$ cat src/rtl/fetch_unit.sv
// Instruction fetch stage: holds the PC, issues single-word reads and hands captured words to decode.
// Optional feature: define FETCH_PERF_EN to add the perf_fetched / perf_stall_cycles counters.
module fetch_unit #(
   parameter logic [31:0] base_addr = 32'h80020000,
   parameter logic [31:0] reset_pc  = 32'h80020000
) (
   input  logic        clock,
   input  logic        reset,
   input  logic        fetch_en,
   input  logic        stall,
   input  logic        pc_load,
   input  logic [31:0] pc_target,
   output logic [31:0] mem_address,
   output logic [1:0]  mem_access_size,
   output logic        mem_rw,
   output logic        mem_enable,
   input  logic [31:0] mem_data_in,
   output logic [31:0] insn,
   output logic [31:0] insn_pc,
   output logic        insn_valid
`ifdef FETCH_PERF_EN
   ,
   output logic [31:0] perf_fetched,
   output logic [31:0] perf_stall_cycles
`endif
);

   typedef enum logic [1:0] {
      IDLE    = 2'd0,
      ISSUE   = 2'd1,
      CAPTURE = 2'd2,
      HOLD    = 2'd3
   } state_t;

   state_t      state;
   state_t      state_next;
   logic [31:0] pc;
   logic        capture;
   logic        accept;

   // base_addr only documents the memory map; it has no effect on the logic.
   logic unused_cfg;
   assign unused_cfg = ^base_addr;

   // NOTE: sequential state uses non-blocking (<=) so every register samples pre-edge values.
   always_ff @(posedge clock) begin
      if (reset) begin
         state <= IDLE;
      end else begin
         state <= state_next;
      end
   end

   // NOTE: every always_comb output gets a default first so no path can infer a latch.
   always_comb begin
      state_next = state;
      capture    = 1'b0;
      accept     = 1'b0;
      case (state)
         IDLE: begin
            if (fetch_en) begin
               state_next = ISSUE;
            end
         end
         ISSUE: begin
            state_next = CAPTURE;
         end
         CAPTURE: begin
            capture    = 1'b1;
            state_next = HOLD;
         end
         HOLD: begin
            if (!stall) begin
               accept     = 1'b1;
               state_next = fetch_en ? ISSUE : IDLE;
            end
         end
         default: begin
            state_next = IDLE;
         end
      endcase
      // A redirect discards any in-flight or presented word and refetches from the new PC.
      if (pc_load) begin
         capture    = 1'b0;
         accept     = 1'b0;
         state_next = ISSUE;
      end
   end

   always_ff @(posedge clock) begin
      if (reset) begin
         pc      <= reset_pc;
         insn    <= 32'h0;
         insn_pc <= 32'h0;
      end else if (pc_load) begin
         pc <= pc_target & ~32'h3;
      end else if (capture) begin
         insn    <= mem_data_in;
         insn_pc <= pc;
         pc      <= pc + 32'd4;
      end
   end

   assign mem_address     = pc;
   assign mem_access_size = 2'b00;
   assign mem_rw          = 1'b1;
   assign mem_enable      = (state == ISSUE);
   assign insn_valid      = (state == HOLD);

`ifdef FETCH_PERF_EN
   always_ff @(posedge clock) begin
      if (reset) begin
         perf_fetched      <= 32'h0;
         perf_stall_cycles <= 32'h0;
      end else begin
         if (accept) begin
            perf_fetched <= perf_fetched + 32'd1;
         end
         if (state == HOLD && stall) begin
            perf_stall_cycles <= perf_stall_cycles + 32'd1;
         end
      end
   end
`else
   logic unused_accept;
   assign unused_accept = accept;
`endif

endmodule

$ cat config.mk
export PLATFORM = asap7
export DESIGN_NAME = fetch_unit
export DESIGN_NICKNAME = d
export VERILOG_FILES = /design/src/rtl/fetch_unit.sv
export SDC_FILE = /design/constraint.sdc
export NUM_CORES = 1
export LEC_CHECK = 0
export BUFFER_PORTS_ARGS = -buffer_cell BUFx2_ASAP7_75t_R
export CORE_AREA = 2.5 2.5 18.1 12.1
export CORNER = BC
export DETAILED_ROUTE_END_ITERATION = 10
export DIE_AREA = 0 0 20.6 14.6
export GPL_ROUTABILITY_DRIVEN = 0
export HOLD_SLACK_MARGIN = 12.0
export PLACE_DENSITY_LB_ADDON = 0.05
export SLEW_MARGIN = 20
export SYNTH_ARGS = -nofsm -noshare
export SYNTH_HDL_FRONTEND = slang
export SYNTH_SLANG_ARGS = --single-unit
export TNS_END_PERCENT = 100
$ cat constraint.sdc
# times in ps, capacitances in fF
create_clock -name clock -period 200 [get_ports clock]
set_input_delay 20 -clock clock [delete_from_list [all_inputs] [get_ports clock]]
set_output_delay 20 -clock clock [all_outputs]
set_load 2 [all_outputs]
==> results of run 1 <==
## cell families after synthesis
kind of cell	share of synthesized area, %
buffers and inverters	10.9
other	0.131
AND/OR/NAND/NOR	24.5
XOR/XNOR	3.18
AO/OA/AOI/OAI	20.4
flip-flops	40.9
## cell type report
type                            instances  area share [%]
Sequential cell                        94            30.0
Clock buffer                           12            2.21
Clock inverter                          4           0.733
Timing Repair Buffer                  298            24.7
Inverter                               98            4.73
Tap cell                               68            2.17
Tie cell                                7           0.334
Multi-Input combinational cell        315            35.2
## layer usage
layer	GRT usage, %	wire (µm)	vias up
M6	0	0	0
M5	2.85	129	0
M2	16.4	756	3110
M1	-	-	2358
M4	4.78	273	107
M7	0	0	-
M3	13.4	807	435
## power by group through the flow
stage | clock network (mW) | logic, mW | registers (mW)
3_3_place_gp | 0 | 0.242 | 0.786
4_1_cts | 0.578 | 0.288 | 0.758
2_1_floorplan | 0 | 0.152 | 0.788
6_report | 0.570 | 0.288 | 0.758
5_1_grt | 0.594 | 0.302 | 0.760
3_5_place_dp | 0 | 0.244 | 0.786
## worst max-delay path: cells and delay by family (launching register included)
family / cells / cell delay (ps)
buffers and inverters: 1 / 15
DFF: 1 / 41
AOI/OAI and AO/OA: 2 / 29
and+or+nand+nor: 3 / 103
## how the worst max path moves through the flow
stage,end,slack (ps),depth (start not counted)
after floorplan,mem_address[22],0.5,5
after global placement,mem_address[22],6,5
after detailed placement,mem_address[22],3,5
after CTS,mem_address[24],4,6
after global routing,mem_address[24],0.0006,6
final,mem_address[26],3,6
## through the flow
| step | setup slack [ps] | power [mW] |
|---|---|---|
| 4_1_cts | 4.19 | 1.62 |
| 3_5_place_dp | 2.99 | 1.03 |
| 2_1_floorplan | 0.504 | 0.940 |
| 3_3_place_gp | 5.68 | 1.03 |
| 6_report | 3.42 | 1.62 |
| 5_1_grt | 0.000583 | 1.66 |
## cells in the mapped netlist (all sizes together) (12+ instances only)
cell type / number
AND2: 15
AND3: 16
AO21: 12
BUF: 41
DFFHQN: 94
INV: 98
NAND2: 36
NOR2: 12
OA21: 23
OA211: 65
OR2: 48
OR3: 22
OR4: 20
XNOR2: 13
## timing repair
item                                    4_1_cts  5_1_grt
endpoints found under the setup margin        0        3
resized for setup                             0        2
hold endpoints to repair                     64        0
setup buffers                                 0        1
hold buffers                                 99        0
## state kept, by name (all words and copies together), names as in the netlist
register     count
insn            32
mem_address     30
insn_pc         30
state            2
==> results.yml, run 1 <==
logic_synthesis:
  ys_top_cells_by_area: "DFFHQNx1 41%, OA211x2 11%, INVx1 6.3%, OR2x2 6.3%, NAND2x1 4.7%"
  synth-async-reset-ratio_pct: 0
  synthCells: 550
  synth-seq-cells: 94
  yosys_warnings: 1
  ys_types: 32
  yosysSeqAreaShare_pct: 40.9
  synth_ff_type: "DFFHQNx1"
  yosysTopAreaCell: "DFFHQNx1"
  yosys.area.top_type_share_pct: 40.9
  syn_avg_cell_area_um2: 0.122
  syn_area_um2: 67.0
routing:
  wl_per_cell_um: 2.20
  wirelength_um: 1970
  drtIter0Drc: 128
  first_pass_iters: 3
  ant_nets: 0
  num_vias: 6010
  drc_errors: 0
  routed_via_density: 6.71
power_and_ir_drop:
  irDropWorstVdd_mv: 5.93
  p_clk_share_pct: 35.3
  swShare_pct: 26.3
  p_seq_share_pct: 46.9
  pwr-share-comb_pct: 17.8
  power_density_nw_per_um2: 17600
  switchingPower_mw: 0.425
  internal_power_mw: 1.19
  p_leak_nw: 62.8
worst_setup_path:
  required_ps: 242
  crit_fanout: 6
  end_kind: "register"
  r2r_end: "mem_address[26]"
  r2r_cells: 6
  r2r_slack_ps: 3
  critPathMaxStageDelay_ps: 41
  regToRegStartpoint: "mem_address[7]"
  cp_cell_sequence: "OR4x2, OR2x2, OR5x1, OA21x2, AOI21x1, BUFx2"
  worstSetupPathType: "register to register"
  slowest_stage: "DFFHQNx1"
  startpoint: "mem_address[7]"
  worstPathArrival_ps: 239
  start_kind: "register"
layout:
  n_antenna_cell: 0
  layout_commonest_cell: "BUFx2"
  fin_cells: 896
  final_core_util_pct: 64.1
  multiInputGateArea_um2: 32.2
  area_growth_pct: 36.6
  nets: 892
  final_area_um2: 91.5
  regArea_um2: 27.4
  drive_gt1_share_pct: 58.5
  fillers: 794
  layout_common_cells: "259 x BUFx2, 95 x INVx1, 93 x DFFHQNx1, 65 x OA211x2, 48 x OR2x2"
timing:
  worst_slew_margin_rel_pct: 78.3
  finalHoldViolations: 0
  clock_skew_ps: 4.20
  tightest_slew_ps: 69.5
  setup_violations: 0
  setup_tns_ps: 0
  slew_violations: 0
  post-route-period-util_pct: 98.3
  rsz0062_at_grt: "no"
  fmax_mhz: 5090
  hold_ws_ps: 14.5
  period_needed_ps: 197
worst_hold_path:
  hold_path_depth: 3
  hold_class: "primary input to register"
  min_delay_worst_endpoint: "state[0]"
  hold_path_startpoint: "pc_load"
clock_network:
  numClockSinks: 94
  cts_tree: "done"
  path_clk_slew_ps: 23
  cts_inserted_buffers: 9
  clock-root-buffer: "BUFx4"
  clock_tree.htree_level_count: 3
  insertion_delay_ps: 50
  clock_path_buffers: 2
status:
  status: "finished, final reports clean"
placed_design:
  dp.cells: 780
  hpwl_um: 1490
  placed_cell_area_um2: 81.5
  portBuffers: 160
floorplan:
  core_um2: 143
  initial_core_util_pct: 46.9
  fp-row-count: 34
  die-area_um2: 301
  io_pins: 170
  die_w_um: 20.6
  dieHeight_um: 14.6
global_routing:
  first_global_vias: 5538
  grt_usage_pct: 7.63
  grt_overflow_total: 0
  grt_pass1_wl_um: 2950
  grt_max_degree: 42
job:
  maxCapViolCount: 0
Note: power is estimated with default switching activity, not from simulation.
==> run 2, diff against run 1 <==
--- a/config.mk
+++ b/config.mk
@@ -5,6 +5,7 @@
 export SDC_FILE = /design/constraint.sdc
 export NUM_CORES = 1
 export LEC_CHECK = 0
+export ABC_AREA = 0
 export BUFFER_PORTS_ARGS = -buffer_cell BUFx2_ASAP7_75t_R
 export CORE_AREA = 2.5 2.5 18.1 12.1
 export CORNER = BC
@@ -12,7 +13,7 @@
 export DIE_AREA = 0 0 20.6 14.6
 export GPL_ROUTABILITY_DRIVEN = 0
 export HOLD_SLACK_MARGIN = 12.0
-export PLACE_DENSITY_LB_ADDON = 0.05
+export PLACE_DENSITY = 0.78
 export SLEW_MARGIN = 20
 export SYNTH_ARGS = -nofsm -noshare
 export SYNTH_HDL_FRONTEND = slang
==> run 2 against run 1 <==
  * Non-clock buffer count fell by 5
  * Design area decreased by 0.65%
  * Clock skew rose by 1.1 ps
  * Critical endpoint is now mem_address[22]
==> results.yml, run 2 (synthesis results as in run 1) <==
floorplan:
  dieHeight_um: 14.6
  die_w_um: 20.6
  initial_core_util_pct: 46.9
  die-area_um2: 301
  core_um2: 143
  io_pins: 170
  fp-row-count: 34
layout:
  fin_cells: 891
  layout_common_cells: "259 x BUFx2, 97 x INVx1, 93 x DFFHQNx1, 65 x OA211x2, 48 x OR2x2"
  drive_gt1_share_pct: 57.8
  nets: 887
  area_growth_pct: 35.8
  n_antenna_cell: 0
  regMostFlops: "insn"
  layout_commonest_cell: "BUFx2"
  largest_reg_flops: 32
worst_setup_path:
  crit_top_cell: "OR4x1"
  worstSetupPathType: "register to register"
  r2r_slack_ps: 1
  worst-path-buf-inv: 0
  crit_fanout: 7
  slowest_stage: "OR4x2"
  start_kind: "register"
  end_kind: "register"
  r2r_cells: 5
  critPathMaxStageDelay_ps: 42
  cp_cell_sequence: "OR4x2, OR4x1, OR4x1, XNOR2x1, OA211x2"
  cpLargestDelayFamily: "simple AND/OR/NAND/NOR gates"
  required_ps: 249
  critical_path_depth: 5
  worstPathArrival_ps: 248
clock_network:
  clock_tree.htree_level_count: 3
  numClockSinks: 94
  insertion_delay_ps: 52
  cts_inserted_buffers: 9
  cts_tree: "done"
  cts_resized: 0
  path_clk_slew_ps: 25
  postCtsSetupBuffers: 0
  clock-root-buffer: "BUFx4"
  clock_path_buffers: 2
  hold_buffers: 97
power_and_ir_drop:
  power_mw: 1.61
  p_leak_nw: 61.9
  power_density_nw_per_um2: 17700
  irDropWorstVdd_mv: 8.11
timing:
  finalHoldViolations: 0
  setup_violations: 0
  fmax_mhz: 5030
  setup_tns_ps: 0
  post-route-period-util_pct: 99.3
  period_needed_ps: 199
  clock_skew_ps: 5.35
  rsz0062_at_grt: "no"
  slew_violations: 0
  worst_slew_margin_rel_pct: 75.4
  tightest_slew_ps: 78.7
job:
  maxCapViolCount: 0
worst_hold_path:
  hold_path_depth: 4
  hold_class: "primary input to register"
routing:
  wl_m2_um: 709
  ant_nets: 0
  drc_errors: 0
  drtIter0Drc: 125
  wirelength_um: 1960
  num_vias: 6016
  wl_m3_um: 831
  wl_per_cell_um: 2.20
  first_pass_iters: 4
  routed_via_density: 6.75
  wl_m4_um: 299
global_routing:
  grt_usage_pct: 7.65
  grt_max_degree: 61
  grt_pass1_wl_um: 2990
  first_global_vias: 5631
  grt_overflow_total: 0
status:
  status: "finished, final reports clean"
placed_design:
  portBuffers: 160
  hpwl_um: 1490
  dp.cells: 776
[run 2: changes by cell type in the layout (fill, tap and decap cells not counted), moves of 2 or more]
cell	delta
INVx6	+3
BUFx3	-3
INVx2	-2
INVx1	+2
BUFx6f	-2
[run 2: worst reg2reg max path: cells and delay by family (launching register included)]
family / cells / stage delay, ps
flip-flops: 1 / 41
XOR/XNOR: 1 / 18
AO/OA/AOI/OAI: 1 / 22
AND/OR/NAND/NOR: 3 / 116
[run 2: stage by stage]
step | util, % | instance area (µm²) | hold slack, ps | setup slack (ps)
5_1_grt | 63.7 | 91.0 | 13.0 | 0.898
4_1_cts | 63.6 | 90.8 | 12.7 | 4.84
6_report | 63.7 | 91.0 | 15.4 | 1.38
2_1_floorplan | - | 67.2 | 23.0 | 0.504
3_3_place_gp | 56.8 | 81.0 | 36.5 | 3.68
3_5_place_dp | 56.8 | 81.0 | 36.8 | 2.43
[run 2: cell type report]
cell class / instances / area (µm²)
multi-input combinational: 315 / 32.2
clock buffer: 12 / 2.03
sequential: 94 / 27.4
tap: 68 / 1.98
fill: 745 / 51.8
clock inverter: 4 / 0.671
timing repair buffer: 293 / 22.0
tie: 7 / 0.306
inverter: 98 / 4.30
[run 2: routing by layer]
| layer | part of all wire (%) | global-route usage [%] |
|---|---|---|
| M2 | 36 | 16.3 |
| M3 | 42 | 13.7 |
| M4 | 15 | 4.92 |
| M5 | 6.1 | 2.65 |
| M6 | 0 | 0 |
| M7 | 0 | 0 |
[run 2: power by group]
group          switching, mW  internal [mW]
clock network          0.278          0.294
registers             0.0192          0.739
logic                  0.130          0.154
[run 2: path summary, 6_finish.rpt]
check / from / end
setup / recovery: mem_address[7] / mem_address[22]
hold / removal: mem_data_in[2] / insn[2]
setup reg to reg: mem_address[7] / mem_address[22]
hold reg to reg: insn[14] / insn[14]
==> run 3, diff against run 2 <==
--- a/config.mk
+++ b/config.mk
@@ -7,13 +7,13 @@
 export LEC_CHECK = 0
 export ABC_AREA = 0
 export BUFFER_PORTS_ARGS = -buffer_cell BUFx2_ASAP7_75t_R
-export CORE_AREA = 2.5 2.5 18.1 12.1
+export CORE_AREA = 2.5 2.5 18.4 12.3
 export CORNER = BC
 export DETAILED_ROUTE_END_ITERATION = 10
-export DIE_AREA = 0 0 20.6 14.6
+export DIE_AREA = 0 0 20.9 14.8
 export GPL_ROUTABILITY_DRIVEN = 0
 export HOLD_SLACK_MARGIN = 12.0
-export PLACE_DENSITY = 0.78
+export PLACE_DENSITY = 0.7
 export SLEW_MARGIN = 20
 export SYNTH_ARGS = -nofsm -noshare
 export SYNTH_HDL_FRONTEND = slang
==> run 3 against run 2 <==
  * Clock skew fell by 1.2 ps
  * Fmax rose by 1.9%
  * Hold slack got worse by 0.34 ps
  * Wire length rose by 1.5%
  * Clock power fell by 23%
  * Flip-flop and latch count did not move
  * Power fell by 8.0%
  * Cell count rose by 1.1%
  * Critical endpoint is now mem_address[23]
  * Register-to-register slack improved by 4 ps
  * Combinational power rose by 2%
  * Core utilization fell by 2.8 points
==> results.yml, run 3 (synthesis results as in run 1) <==
placed_design:
  portBuffers: 160
  dp.cells: 784
  dp_slack_ps: 1.61
  hpwl_um: 1520
clock_network:
  numClockSinks: 94
  clock_tree.htree_level_count: 3
  clock_path_buffers: 2
  cts_tree: "done"
  path_clk_slew_ps: 24
  insertion_delay_ps: 50
  cts_inserted_buffers: 9
  clock-root-buffer: "BUFx4"
worst_setup_path:
  required_ps: 248
  crit_fanout: 6
  start_kind: "register"
  worstSetupPathType: "register to register"
  cpLargestDelayFamily: "simple AND/OR/NAND/NOR gates"
  critPathMaxStageDelay_ps: 41
  cp_cell_sequence: "OR4x2, OR4x1, OR3x2, XNOR2x1, OA211x2"
  worstPathArrival_ps: 243
  worst-path-buf-inv: 0
  end_kind: "register"
  slowest_stage: "DFFHQNx1"
floorplan:
  io_pins: 170
  fp-row-count: 35
  die_w_um: 20.9
  dieHeight_um: 14.8
  die-area_um2: 309
  core_um2: 150
  initial_core_util_pct: 44.8
layout:
  nets: 895
  largest_reg_flops: 32
  fin_cells: 901
  n_antenna_cell: 0
  layout_commonest_cell: "BUFx2"
  area_growth_pct: 35.9
  regMostFlops: "insn"
  layout_common_cells: "261 x BUFx2, 97 x INVx1, 93 x DFFHQNx1, 65 x OA211x2, 48 x OR2x2"
  drive_gt1_share_pct: 58.2
timing:
  clock_skew_ps: 4.13
  finalHoldViolations: 0
  final.setup.worst_slack_ps: 5.01
  tightest_slew_ps: 79.6
  post-route-period-util_pct: 97.5
  worst_slew_margin_rel_pct: 75.1
  period_needed_ps: 195
  fmax_mhz: 5130
  hold_ws_ps: 15.1
  rsz0062_at_grt: "no"
  slew_violations: 0
  setup_violations: 0
  setup_tns_ps: 0
routing:
  drc_errors: 0
  wirelength_um: 1990
  num_vias: 5997
  first_pass_iters: 4
  ant_nets: 0
  wl_per_cell_um: 2.21
  routed_via_density: 6.66
  drtIter0Drc: 143
power_and_ir_drop:
  power_density_nw_per_um2: 16300
  power_mw: 1.48
  irDropWorstVdd_mv: 5.01
  p_leak_nw: 62.3
job:
  maxCapViolCount: 0
global_routing:
  first_global_vias: 5643
  grt_overflow_total: 0
  grt_pass1_wl_um: 2950
  grt_usage_pct: 7.47
  grt_max_degree: 55
status:
  status: "finished, final reports clean"
worst_hold_path:
  hold_class: "primary input to register"
run 3: cell count changes in the layout (fill, tap and decap cells not counted), moves of 2 or more:
| cell | delta |
|---|---|
| INVx6 | -2 |
| BUFx24 | -2 |
| INVx3 | +2 |
| BUFx3 | +5 |
| BUFx2 | +2 |
| BUFx6f | +2 |
run 3: what timing repair did:
action | in CTS | in global routing
setup endpoints to repair | 0 | 2
hold buffers | 99 | 1
hold endpoints to repair | 64 | 1
resized for setup | 0 | 0
setup buffers | 0 | 1
run 3: path summary, 6_finish.rpt:
path,start,end,slack (ps),depth (start not counted)
max,mem_address[7],mem_address[23],5,5
min,pc_load,mem_address[3],15,4
max reg2reg,mem_address[7],mem_address[23],5,5
min reg2reg,insn_pc[31],insn_pc[31],52,2
run 3: cell type report:
class,count,area [µm²]
fill,813,58.5
multi-input combinational,315,32.2
sequential,94,27.4
timing repair buffer,301,22.8
inverter,98,4.30
tap,70,2.04
clock buffer,11,1.22
clock inverter,5,0.714
tie,7,0.306
run 3: layer usage:
metal | track usage (%) | part of all wire (%) | vias up | routed length (µm)
M4 | 4.96 | 15 | 109 | 299
M2 | 15.8 | 37 | 3080 | 728
M5 | 2.61 | 6.9 | 0 | 137
M1 | - | - | 2363 | -
M7 | 0 | 0 | - | 0
M3 | 13.4 | 41 | 445 | 822
M6 | 0 | 0 | 0 | 0
run 3: worst reg2reg max path, stage delays in order, from the launching register on:
cell	delay, ps
DFFHQNx1	41
OR4x2	41
OR4x1	39
OR3x2	33
XNOR2x1	18
OA211x2	22
run 3: power by group:
group          switching (mW)  total (mW)  internal, mW  leakage, nW
clock                   0.268       0.437         0.169         1.35
combinational           0.133       0.291         0.158         45.5
sequential             0.0172       0.756         0.739         15.4
run 3: per-stage QoR:
step           utilization [%]  cell area (µm²)
2_1_floorplan                -             67.2
4_1_cts                   60.8             90.9
3_5_place_dp              54.7             81.7
3_3_place_gp              54.7             81.7
6_report                  60.9             91.1
5_1_grt                   60.9             91.1
